File: src/rtl/uart_tx.sv
// uart_tx: 8N-parity-1 serial transmitter with a small byte FIFO in front.
// Ports: clk, reset (async, active-low), data_in/wr_en/full (FIFO side), tx/busy/tx_done (line side).
module uart_tx #(
  parameter int BAUD_RATE = 4,
  parameter int PARITY    = 0,
  parameter int FIFO_AW   = 2
) (
  input  logic       clk,
  input  logic       reset,
  input  logic [7:0] data_in,
  input  logic       wr_en,
  output logic       full,
  output logic       tx,
  output logic       busy,
  output logic       tx_done
);

  localparam int DEPTH = 1 << FIFO_AW;
  localparam int BIT_LAST_I = 2 * BAUD_RATE - 1;
  localparam logic [5:0] BIT_LAST = BIT_LAST_I[5:0];
  localparam logic [FIFO_AW:0] CNT_FULL = DEPTH[FIFO_AW:0];
  localparam logic [FIFO_AW:0] CNT_ONE = 1;
  localparam logic [FIFO_AW-1:0] PTR_ONE = 1;
  localparam logic PAR_ODD = (PARITY != 0);

  localparam logic [2:0] S_IDLE   = 3'd0;
  localparam logic [2:0] S_START  = 3'd1;
  localparam logic [2:0] S_DATA   = 3'd2;
  localparam logic [2:0] S_PARITY = 3'd3;
  localparam logic [2:0] S_STOP   = 3'd4;

  logic [2:0] state_q, state_d;
  logic [5:0] clk_cnt_q, clk_cnt_d;
  logic [2:0] bit_cnt_q, bit_cnt_d;
  logic [7:0] shift_q, shift_d;
  logic       par_q, par_d;
  logic       tx_q, tx_d;
  logic       busy_q, busy_d;
  logic       done_q, done_d;
  logic       full_q, full_d;
  logic [FIFO_AW-1:0] wr_ptr_q, wr_ptr_d;
  logic [FIFO_AW-1:0] rd_ptr_q, rd_ptr_d;
  logic [FIFO_AW:0]   count_q, count_d;
  logic [7:0] mem_q [DEPTH];

  logic       push;
  logic       pop;
  logic       empty;
  logic       bit_end;
  logic [7:0] head;

  assign push    = wr_en && !full_q;
  assign empty   = (count_q == '0);
  assign bit_end = (clk_cnt_q == BIT_LAST);
  assign head    = mem_q[rd_ptr_q];

  always_comb begin
    state_d   = state_q;
    clk_cnt_d = clk_cnt_q + 6'd1;
    bit_cnt_d = bit_cnt_q;
    shift_d   = shift_q;
    par_d     = par_q;
    pop       = 1'b0;

    unique case (state_q)
      S_IDLE: begin
        clk_cnt_d = '0;
        if (!empty) begin
          pop     = 1'b1;
          state_d = S_START;
        end
      end
      S_START: begin
        if (bit_end) begin
          clk_cnt_d = '0;
          state_d   = S_DATA;
        end
      end
      S_DATA: begin
        if (bit_end) begin
          clk_cnt_d = '0;
          shift_d   = {1'b0, shift_q[7:1]};
          bit_cnt_d = bit_cnt_q + 3'd1;
          if (bit_cnt_q == 3'd7) state_d = S_PARITY;
        end
      end
      S_PARITY: begin
        if (bit_end) begin
          clk_cnt_d = '0;
          state_d   = S_STOP;
        end
      end
      S_STOP: begin
        if (bit_end) begin
          clk_cnt_d = '0;
          // Chain straight into the next start bit when more data waits.
          if (!empty) begin
            pop     = 1'b1;
            state_d = S_START;
          end else begin
            state_d = S_IDLE;
          end
        end
      end
      default: begin
        clk_cnt_d = '0;
        state_d   = S_IDLE;
      end
    endcase

    if (pop) begin
      shift_d   = head;
      bit_cnt_d = '0;
      par_d     = (^head) ^ PAR_ODD;
    end
  end

  always_comb begin
    wr_ptr_d = push ? wr_ptr_q + PTR_ONE : wr_ptr_q;
    rd_ptr_d = pop ? rd_ptr_q + PTR_ONE : rd_ptr_q;
    count_d  = count_q;
    unique case ({push, pop})
      2'b10:   count_d = count_q + CNT_ONE;
      2'b01:   count_d = count_q - CNT_ONE;
      default: count_d = count_q;
    endcase
    full_d = (count_d == CNT_FULL);
  end

  // Line outputs are decoded from the next state so they are registered
  // yet change on the same edge as the state itself.
  always_comb begin
    busy_d = (state_d != S_IDLE);
    done_d = (state_d == S_STOP) && (clk_cnt_d == BIT_LAST);
    tx_d   = 1'b1;
    unique case (state_d)
      S_START:  tx_d = 1'b0;
      S_DATA:   tx_d = shift_d[0];
      S_PARITY: tx_d = par_d;
      default:  tx_d = 1'b1;
    endcase
  end

  always_ff @(posedge clk or negedge reset) begin
    if (!reset) begin
      state_q   <= S_IDLE;
      clk_cnt_q <= '0;
      bit_cnt_q <= '0;
      shift_q   <= '0;
      par_q     <= 1'b0;
      tx_q      <= 1'b1;
      busy_q    <= 1'b0;
      done_q    <= 1'b0;
      full_q    <= 1'b0;
      wr_ptr_q  <= '0;
      rd_ptr_q  <= '0;
      count_q   <= '0;
    end else begin
      state_q   <= state_d;
      clk_cnt_q <= clk_cnt_d;
      bit_cnt_q <= bit_cnt_d;
      shift_q   <= shift_d;
      par_q     <= par_d;
      tx_q      <= tx_d;
      busy_q    <= busy_d;
      done_q    <= done_d;
      full_q    <= full_d;
      wr_ptr_q  <= wr_ptr_d;
      rd_ptr_q  <= rd_ptr_d;
      count_q   <= count_d;
    end
  end

  // Storage needs no reset; occupancy is tracked by count_q.
  always_ff @(posedge clk) begin
    if (push) mem_q[wr_ptr_q] <= data_in;
  end

  assign full    = full_q;
  assign tx      = tx_q;
  assign busy    = busy_q;
  assign tx_done = done_q;

endmodule

File: config.mk
export PLATFORM = asap7
export DESIGN_NAME = uart_tx
export DESIGN_NICKNAME = d
export VERILOG_FILES = /design/src/rtl/uart_tx.sv
export SDC_FILE = /design/constraint.sdc
export NUM_CORES = 1
export LEC_CHECK = 0
export ABC_AREA = 1
export BUFFER_PORTS_ARGS = -buffer_cell BUFx2_ASAP7_75t_R
export CAP_MARGIN = 10
export CORE_MARGIN = 1
export CORE_UTILIZATION = 29
export CORNER = BC
export DETAILED_ROUTE_END_ITERATION = 12
export SYNTH_ARGS = -nofsm -noshare
export SYNTH_HDL_FRONTEND = slang
export SYNTH_SLANG_ARGS = --single-unit
File: constraint.sdc
# times in ps, capacitances in fF
create_clock -name clk -period 200 [get_ports clk]
set_input_delay 20 -clock clk [delete_from_list [all_inputs] [get_ports clk]]
set_output_delay 20 -clock clk [all_outputs]
set_load 2 [all_outputs]
==> metrics, run 1 <==
adder-cell share of the synthesized area 0; peak supply drop 6020 µV; Place WS -19.3 ps; CP endpoint kind flip-flop; clock network power share 0.226; first-pass GRT wire length 1390 µm; routability congestion estimate approximately 0.56; Worst-Skew Late Latency 47 ps; Final ANT Viol Nets 0; DIE HEIGHT 15.0 µm; vias in the first global route 3108; hold_ws 2.48 ps; largest net degree at the start of global routing 17; Reg clk slew, reported paths 17 ps; P_leak 39.6 nW; M4 wire length 44 µm; Slew HR 0.829; PD cells between 30000 and 40000 mW/mm²; # setup viols final 3; fraction of layout cells with a size suffix above 1 0.364; Area contributors post-synth DFFASRHQNx1 (25%), DFFHQNx1 (19%), NOR2x1 (9.5%); final worst-path cycle share 1.08; Net Sw Frac 0.328; Hold Path Depth 3; std cell rows 47; Setup WS post-layout -16.3 ps; GR Overflow Total 0; simple-gate portion of the synthesized area 0.261; Clock Path Buffers 2; Comb pwr share 0.386; placed insts a little over 500; status complete, but fails checks; DRC 0; GRT Total Usage 0.0475; Maximum Capacitance Violations 0; Post-Layout Cell Count around 570; Final Max Slew Viols 0; final core utilization 0.379; final hold vios 0; Synth Warn # 1; CTS tree built; Initial Util 0.298; Die X-Extent 15.0 µm; routed wl M3 408 µm; post-synthesis register bit count 64; worst r2r dst tx$_DFF_PN1_; M2 Wirelength 346 µm; I/O Buffers 14; First DRT Iteration DRCs 93; f_max around 4.6 GHz; RSZ-0062 raised after global routing true; I/O Pins 15; area leader, netlist DFFASRHQNx1; RR Startpoint rd_ptr_q[1]$_DFFE_PN0P_; sequential power share 0.388; clock root cell BUFx4; Yosys cell types 34; violated checks negative setup slack; post-synthesis compound-gate area fraction 0.180; WHS Endpoint mem_q[2][4]$_DFFE_PP_; FF-to-FF setup slack -16 ps; hold path startpoint data_in[4]; Period minus WS final between 200 and 250 ps; Worst EP required 232 ps; area delta synth->final 27.2%; Num CTS Buffers 9; HP Class in2reg; Synth Area per Inst 0.139 µm²; R2R cell count 11; Post-DP HPWL 587 µm; post-layout net count 479; vias per cell around 5.6; CP max FO 6; sequential area share after synthesis 0.440; Total Die Area 224 µm²; Critical Path Start Type flip-flop; Worst Path Arrival 249 ps; Mapped Area approximately 49 µm²; via count 3196; first drt pass iteration count 4; largest family of logic cells by synthesized area simple AND/OR/NAND/NOR gates; Final Skew ~3.2 ps; Worst Setup SP rd_ptr_q[1]$_DFFE_PN0P_; top-area cell type share of the netlist area 0.249; Int Pwr about 1.4 mW; sw power 0.673 mW; final WL ~810 µm; htree depth 3; critical path class reg2reg; Floorplan Core Area ~160 µm²; total power just over 2 mW; Cells after Synth 350; ANT cells 0; XOR/XNOR share of the synthesized area 0.0469; clk sinks 64; Slew @ Worst Pin approximately 55 ps; WL/cell 1.44 µm
-- synthesized netlist by cell type --
cell type	n
AND2x2	4
AND3x1	19
AND4x1	2
AO21x1	15
AO221x1	5
AO32x1	4
AOI21x1	4
BUFx12f	1
BUFx2	8
BUFx3	3
BUFx6f	3
DFFASRHQNx1	32
DFFHQNx1	32
INVx1	39
INVx2	2
INVx5	1
NAND2x1	37
NAND2x2	2
NAND3x1	2
NAND3x2	1
NOR2x1	53
NOR2x2	9
NOR3x1	1
OA211x2	1
OA21x2	28
OAI21x1	23
OAI22x1	1
OR2x2	1
OR3x1	1
OR4x1	1
TIEHIx1	1
XNOR2x2	1
XOR2x1	3
XOR2x2	10
-- routing by layer --
layer | part of all wire | GRT usage | up-vias
M1 | - | - | 1325
M3 | 0.50 | 0.0941 | 93
M7 | 0 | 0 | -
M2 | 0.43 | 0.107 | 1762
M6 | 0 | 0 | 0
M5 | 0.018 | 0.0105 | 0
M4 | 0.054 | 0.0197 | 16
-- sequential cells by signal (all words and copies together) (netlist names) --
signal / count
bit_cnt_q: 3
busy: 1
clk_cnt_q: 6
count_q: 3
full: 1
mem_q: 32
par_q: 1
rd_ptr_q: 2
shift_q: 8
state_q: 3
tx: 1
tx_done: 1
wr_ptr_q: 2
-- worst max-delay path, cell delays in order, from the launching register on --
cell and delay (ps):
DFFASRHQNx1 40, BUFx3 20, INVx6 11, BUFx4f 17
NOR2x2 7, NOR2x1 9, NOR2x1 12, XOR2x2 27
XOR2x1 18, XOR2x1 17, AOI21x1 10, OAI21x1 10
-- what timing repair did --
action / CTS / global route
hold endpoints to repair: 49 / 15
hold buffers: 19 / 7
setup buffers: 6 / 4
gates cloned: 1 / 0
endpoints found under the setup margin: 4 / 7
pin swaps: 14 / 7
gates resized for setup: 7 / 4
-- kinds of logic (layout without fill, tap and decap cells) --
kind of cell / Yosys count / after routing
and+or+nand+nor: 133 / 133
AOI/OAI and AO/OA: 81 / 81
DFF: 64 / 64
buffers and inverters: 57 / 149
xor gates and xnor gates: 14 / 14
other: 1 / 32
-- cell usage in the layout, fill, tap and decap left out, types with 2 or more instances in the layout --
cell type,synthesis,routed
INVx1,39,37
OA21x2,28,28
NOR2x1,53,52
TIEHIx1,1,32
BUFx6f,3,7
BUFx12f,1,2
AND3x1,19,19
AND2x2,4,4
OAI21x1,23,23
AOI21x1,4,4
INVx2,2,2
BUFx4,0,9
DFFHQNx1,32,32
BUFx4f,0,3
NAND3x1,2,2
NOR2x2,9,10
DFFASRHQNx1,32,32
NAND2x1,37,35
BUFx2,8,40
XOR2x2,10,10
INVx5,1,2
AO221x1,5,5
AO32x1,4,4
XOR2x1,3,3
AND4x1,2,2
BUFx24,0,2
BUFx3,3,40
AO21x1,15,15
NAND2x2,2,4
INVx3,0,4
-- through the flow --
step / setup TNS, ps / area [µm²]
6_report: -27.7 / 62.0
4_1_cts: -29.9 / 60.9
5_1_grt: -59.6 / 62.0
3_5_place_dp: -37.0 / 56.4
2_1_floorplan: -66.3 / 50.2
3_3_place_gp: -33.5 / 56.4
-- power groups by stage --
stage | Combinational, mW | Sequential, mW | Clock, mW
3_3_place_gp | 0.753 | 0.813 | 0
6_report | 0.793 | 0.797 | 0.463
2_1_floorplan | 0.656 | 0.807 | 0
3_5_place_dp | 0.759 | 0.811 | 0
5_1_grt | 0.834 | 0.805 | 0.483
4_1_cts | 0.781 | 0.797 | 0.468
-- final cells by class --
| type | count | area [µm²] |
|---|---|---|
| repair buffers | 91 | 8.19 |
| flip-flops and latches | 64 | 21.5 |
| multi-input cells | 228 | 24.0 |
| well taps | 94 | 2.74 |
| clock inverters | 4 | 0.350 |
| tie cells | 32 | 1.40 |
| inverters | 42 | 2.00 |
| clock buffers | 12 | 1.91 |
| fillers | 780 | 102 |
-- how the worst max path moves through the flow --
stage                      to  slack, ps  cells past startpoint
2_1_floorplan  full$_DFF_PN0_        -24                     10
3_3_place_gp     tx$_DFF_PN1_        -17                      9
3_5_place_dp     tx$_DFF_PN1_        -19                      9
4_1_cts          tx$_DFF_PN1_        -15                     11
5_1_grt          tx$_DFF_PN1_        -24                     11
6_report         tx$_DFF_PN1_        -16                     11
(Power assumes the default switching activity.)
==> run 2: changes to the inputs <==
Settings changed: BUFFER_PORTS_ARGS -buffer_cell BUFx2_ASAP7_75t_R to -buffer_cell BUFx4_ASAP7_75t_R.
==> run 2 against run 1 <==
The run still ends with negative setup slack unresolved. Worst setup slack worse by 2.6 ps. Sequential power about the same. Clock skew rose by 0.052 ps. Die area did not move. Flip-flop and latch count unchanged. Utilization is 0.42 points lower. Clock power grew 7.8%. Worst hold slack gained 1.2 ps. Critical endpoint unchanged. Highest routed layer unchanged.
==> metrics, run 2 (synthesis gave the netlist of run 1 again) <==
GR Overflow Total 0 (unchanged); area delta synth->final 25.8% (was 27.2%); vias in the first global route 3094 (was 3108); largest net degree at the start of global routing 32 (was 17); Slew @ Worst Pin 105 ps (was 54.8 ps); DIE HEIGHT 15.0 µm (unchanged); Floorplan Core Area 164 µm² (unchanged); FF-to-FF setup slack -19 ps (was -16 ps); Cell Chain, Critical Path BUFx3 > INVx6 > BUFx6f > NOR2x2 > NOR2x1 > NOR2x1 > XOR2x2 > XOR2x1 > XOR2x1 > AOI21x1 > OAI21x1 (was BUFx3 > INVx6 > BUFx4f > NOR2x2 > NOR2x1 > NOR2x1 > XOR2x2 > XOR2x1 > XOR2x1 > AOI21x1 > OAI21x1); f_max 4.57 GHz (was 4.62 GHz); std cell rows 47 (unchanged); CP max FO 6 (unchanged); total power 2.09 mW (was 2.05 mW); hold_ws 3.64 ps (was 2.48 ps); critical path class reg2reg (unchanged); M3 Use GR 0.0945 (was 0.0941); Reg clk slew, reported paths 19 ps (was 17 ps); final hold vios 0 (unchanged); routability congestion estimate 0.544 (was 0.562); ANT cells 0 (unchanged); First DRT Iteration DRCs 106 (was 93); Num CTS Buffers 9 (unchanged); Worst Setup SP rd_ptr_q[1]$_DFFE_PN0P_ (unchanged); Post-DP HPWL 584 µm (was 587 µm); CTS tree built (unchanged); grt peak-use layer M2 (unchanged); Total Die Area 224 µm² (unchanged); Final Max Slew Viols 0 (unchanged); CP endpoint tx$_DFF_PN1_ (unchanged); Period minus WS final 219 ps (was 216 ps); CP endpoint kind flip-flop (unchanged); I/O Buffers 14 (unchanged); commonest non-fill, non-tap cell in the layout NOR2x1 (unchanged); HP Class in2reg (unchanged); P_leak 39.0 nW (was 39.6 nW); Setup WS post-layout -18.9 ps (was -16.3 ps); worst r2r dst tx$_DFF_PN1_ (unchanged); fraction of layout cells with a size suffix above 1 0.338 (was 0.364); vias per cell 5.77 (was 5.64); Die X-Extent 15.0 µm (unchanged); RR Startpoint rd_ptr_q[1]$_DFFE_PN0P_ (unchanged); max reg flops 32 (unchanged); # setup viols final 3 (unchanged); Largest Register mem_q (unchanged); Clock Path Buffers 2 (unchanged); M4 GRT Util 0.0190 (was 0.0197); R2R cell count 11 (unchanged); I/O Pins 15 (unchanged); GRT Total Usage 0.0478 (was 0.0475); Worst Path Arrival 252 ps (was 249 ps); post-layout net count 462 (was 479); Final ANT Viol Nets 0 (unchanged); via count 3174 (was 3196); Maximum Capacitance Violations 0 (unchanged); setup TNS -35.1 ps (was -27.7 ps); htree depth 3 (unchanged); RSZ-0062 raised after global routing true (unchanged); final worst-path cycle share 1.09 (was 1.08); Worst-Skew Late Latency 47 ps (about the same); peak supply drop 6320 µV (was 6020 µV); clk sinks 64 (unchanged); clock root cell BUFx4 (unchanged); Worst path max stage delay 47 ps (was 40 ps); final WL 820 µm (was 814 µm); Top Registers mem_q (32), shift_q (8), clk_cnt_q (6) (unchanged); Critical Path Start Type flip-flop (unchanged); first-pass GRT wire length 1410 µm (was 1390 µm); status complete, but fails checks (unchanged); Worst EP required 233 ps (was 232 ps); GRT M2 Usage 0.108 (was 0.107); first drt pass iteration count 4 (unchanged); Fill cells 780 (unchanged); Final Skew 3.22 ps (was 3.17 ps); Max stage delay cell, worst path DFFASRHQNx1 (unchanged); violated checks negative setup slack (unchanged); DRC 0 (unchanged); WL/cell 1.49 µm (was 1.44 µm); PD cells 34000 mW/mm² (was 33100 mW/mm²); Slew HR 0.673 (was 0.829); commonest cells after routing, fill and taps aside NOR2x1 (53), INVx1 (37), NAND2x1 (35), BUFx3 (35) (was NOR2x1 (52), BUFx2 (40), BUFx3 (40)); Initial Util 0.298 (unchanged)
==> run 2: cell count changes in the layout (fill, tap and decap cells not counted), sizes merged <==
cell,delta
BUF,-17
INV,-1
CKINVDC,+1
==> run 2: area by class of cell <==
cell class	instances	area, µm²	share of cell area
inverters	42	1.98	0.0323
flip-flops and latches	64	21.5	0.350
well taps	94	2.74	0.0447
clock buffers	12	2.03	0.0330
multi-input cells	228	23.9	0.390
clock inverters	4	0.642	0.0105
tie cells	32	1.40	0.0228
repair buffers	74	7.17	0.117
==> run 2: what timing repair did <==
item / in CTS / in global routing
endpoints found under the hold margin: 64 / 1
pin swaps: 17 / 14
setup buffers: 4 / 3
gates resized for setup: 6 / 3
hold buffers: 12 / 1
endpoints found under the setup margin: 3 / 6
cloned: 1 / 0
==> run 2: worst min-delay path by stage <==
stage | startpoint | end | slack, ps | depth (start not counted)
detailed placement | reset | count_q[1]$_DFF_PN0_ | 33 | 1
global placement | reset | clk_cnt_q[1]$_DFF_PN0_ | 33 | 1
finish | data_in[1] | mem_q[2][1]$_DFFE_PP_ | 4 | 3
floorplan | reset | tx$_DFF_PN1_ | -6 | 0
CTS | reset | tx$_DFF_PN1_ | 0.9 | 4
global route | data_in[2] | mem_q[2][2]$_DFFE_PP_ | 0.09 | 3
==> run 2: power by group <==
group / total, mW / internal (mW) / leakage, nW / switching (mW)
logic: 0.795 / 0.453 / 28.6 / 0.342
registers: 0.795 / 0.663 / 8.22 / 0.131
clock network: 0.499 / 0.291 / 2.18 / 0.208
==> run 2: critical path, delay by kind of cell (launching register included) <==
family                 cells  cell delay, ps
buffers and inverters      3              44
flip-flops                 1              47
AO/OA/AOI/OAI              2              20
XOR/XNOR                   3              62
AND/OR/NAND/NOR            3              29
==> run 2: routing by layer <==
metal  vias up  wire (µm)
M7           -          0
M6           0          0
M5           0         14
M4          16         54
M3         109        412
M2        1758        338
M1        1291          -
==> run 2: through the flow <==
step                std cells  setup slack, ps  area (µm²)   util
global placement          513            -16.7        56.7  0.346
finish                    550            -18.9        61.4  0.375
floorplan                 381            -24.4        50.2      -
CTS                       546            -19.2        60.9  0.372
detailed placement        513            -17.6        56.7  0.346
global route              550            -28.4        61.4  0.375
==> run 3: changes to the inputs <==
Settings changed: CTS_BUF_LIST set to BUFx8_ASAP7_75t_R BUFx16f_ASAP7_75t_R.
==> run 3 against run 2 <==
The run still ends with negative setup slack unresolved. Worst setup slack improved by 1.0 ps. Register-to-register slack about the same. Non-clock buffer count decreased by 4. Sequential share of layout area about the same. Design area about the same. Utilization about the same. Clock skew decreased by 0.74 ps. Worst hold slack got worse by 3.5 ps. Via count decreased by 1.3%. Fmax increased by 0.46%. Combinational power about the same. Sequential power about the same. Critical endpoint unchanged. Largest power group unchanged.
==> metrics, run 3 (synthesis gave the netlist of run 1 again) <==
clock root cell BUFx8 (was BUFx4); First DRT Iteration DRCs 126 (was 106); Final ANT Viol Nets 0 (unchanged); # setup viols final 3 (unchanged); vias in the first global route 3059 (was 3094); M2 Wirelength 343 µm (was 338 µm); first-pass GRT wire length 1390 µm (was 1410 µm); Place WS -17.6 ps (unchanged); htree depth 3 (unchanged); I/O Buffers 14 (unchanged); M4 wire length 44 µm (was 54 µm); grt peak-use layer M2 (unchanged); area delta synth->final 25.8% (about the same); hold_ws 0.113 ps (was 3.64 ps); Post-DP HPWL 584 µm (unchanged); violated checks negative setup slack (unchanged); clk sinks 64 (unchanged); WL/cell 1.47 µm (was 1.49 µm); Int Pwr 1.43 mW (was 1.41 mW); DIE HEIGHT 15.0 µm (unchanged); via count 3132 (was 3174); Worst Path Arrival 244 ps (was 252 ps); sequential power share 0.376 (was 0.380); Setup WS post-layout -17.9 ps (was -18.9 ps); largest net degree at the start of global routing 33 (was 32); P_leak 39.2 nW (was 39.0 nW); critical path class reg2reg (unchanged); final WL 805 µm (was 820 µm); first drt pass iteration count 4 (unchanged); Fill cells 780 (unchanged); Initial Util 0.298 (unchanged); Comb pwr share 0.374 (was 0.381); std cell rows 47 (unchanged); routability congestion estimate 0.544 (unchanged); peak supply drop 6310 µV (was 6320 µV); Floorplan Core Area 164 µm² (unchanged); Final Skew 2.48 ps (was 3.22 ps); max reg flops 32 (unchanged); Top Registers mem_q (32), shift_q (8), clk_cnt_q (6) (unchanged); RSZ-0062 raised after global routing true (unchanged); Slew HR 0.773 (was 0.673); commonest cells after routing, fill and taps aside NOR2x1 (53), INVx1 (37), BUFx3 (35) (was NOR2x1 (53), INVx1 (37), NAND2x1 (35), BUFx3 (35)); status complete, but fails checks (unchanged); Net Sw Frac 0.326 (about the same); f_max 4.59 GHz (was 4.57 GHz); R2R cell count 11 (unchanged); vias per cell 5.74 (was 5.77); final worst-path cycle share 1.09 (about the same); Final Max Slew Viols 0 (unchanged); Period minus WS final 218 ps (was 219 ps); sw power 0.691 mW (was 0.681 mW); routed wl M3 400 µm (was 412 µm); commonest non-fill, non-tap cell in the layout NOR2x1 (unchanged); Slew @ Worst Pin 72.6 ps (was 105 ps); Critical Path Start Type flip-flop (unchanged); HP Class in2async (was in2reg); Clock Path Buffers 2 (unchanged); ANT cells 0 (unchanged); Num CTS Buffers 9 (unchanged); I/O Pins 15 (unchanged); M4 GRT Util 0.0183 (was 0.0190); Largest Register mem_q (unchanged); CP endpoint kind flip-flop (unchanged); total power 2.12 mW (was 2.09 mW); setup TNS -33.9 ps (was -35.1 ps); Worst EP required 226 ps (was 233 ps); final hold vios 0 (unchanged); post-layout net count 458 (was 462); fraction of layout cells with a size suffix above 1 0.334 (was 0.338); Total Die Area 224 µm² (unchanged); DRC 0 (unchanged); CP max FO 6 (unchanged); Maximum Capacitance Violations 0 (unchanged); GRT M2 Usage 0.108 (about the same); GRT Total Usage 0.0472 (was 0.0478); final core utilization 0.375 (about the same); clock network power share 0.250 (was 0.239); Worst-Skew Late Latency 41 ps (was 47 ps); CTS tree built (unchanged); GR Overflow Total 0 (unchanged); M3 Use GR 0.0908 (was 0.0945); Reg clk slew, reported paths 13 ps (was 19 ps); PD cells 34600 mW/mm² (was 34000 mW/mm²); Die X-Extent 15.0 µm (unchanged)
## run 3: changes by cell type in the layout (fill, tap and decap cells not counted)
cell     previous run  this run
BUFx2              14        10
BUFx4              23        14
NAND2x2             4         5
BUFx16f             0         2
BUFx8               0         9
NAND2x1            35        34
BUFx12              1         0
INVx2               3         4
BUFx24              2         0
## run 3: metrics by stage
step	area, µm²	std cells
after floorplan	50.2	381
after global placement	56.7	513
after detailed placement	56.7	513
after CTS	60.8	542
after global routing	61.4	546
final	61.4	546
## run 3: path summary, 6_finish.rpt
kind | start | to | slack (ps)
min in group clk | data_in[3] | mem_q[2][3]$_DFFE_PP_ | 12
min | reset | count_q[1]$_DFF_PN0_ | 0.1
max reg2reg | rd_ptr_q[1]$_DFFE_PN0P_ | tx$_DFF_PN1_ | -18
max in group asynchronous | reset | tx$_DFF_PN1_ | 159
min reg2reg | shift_q[7]$_DFFE_PN0P_ | shift_q[7]$_DFFE_PN0P_ | 47
max | rd_ptr_q[1]$_DFFE_PN0P_ | tx$_DFF_PN1_ | -18
## run 3: power groups by stage
stage / combinational [mW] / clock [mW] / sequential, mW
2_1_floorplan: 0.656 / 0 / 0.807
3_3_place_gp: 0.757 / 0 / 0.814
3_5_place_dp: 0.762 / 0 / 0.812
4_1_cts: 0.776 / 0.535 / 0.800
5_1_grt: 0.834 / 0.552 / 0.806
6_report: 0.794 / 0.530 / 0.798
## run 3: final cells by class
| type | count | area, µm² | area share |
|---|---|---|---|
| Sequential cell | 64 | 21.5 | 0.350 |
| Tie cell | 32 | 1.40 | 0.0228 |
| Inverter | 42 | 1.98 | 0.0323 |
| Multi-Input combinational cell | 228 | 24.0 | 0.391 |
| Clock inverter | 5 | 0.700 | 0.0114 |
| Timing Repair Buffer | 70 | 6.88 | 0.112 |
| Tap cell | 94 | 2.74 | 0.0447 |
| Clock buffer | 11 | 2.22 | 0.0361 |
## run 3: metal layers
| layer | up-vias | part of all wire |
|---|---|---|
| M1 | 1283 | - |
| M2 | 1754 | 0.43 |
| M3 | 80 | 0.50 |
| M4 | 15 | 0.055 |
| M5 | 0 | 0.020 |
| M6 | 0 | 0 |
| M7 | - | 0 |
## run 3: worst max-delay path, stage by stage (launching register included)
cell and delay, ps:
DFFASRHQNx1 46, BUFx3 20, INVx6 9, BUFx6f 15
NOR2x1 8, NOR2x1 10, NOR2x1 11, XOR2x2 27
XOR2x1 18, XOR2x1 17, AOI21x1 10, OAI21x1 9
## run 3: repair_timing
item,in CTS,in global routing
hold endpoints to repair,48,1
resized for setup,6,4
pin swaps,17,14
setup buffers,4,3
cloned,1,0
hold buffers,8,1
setup endpoints to repair,3,6
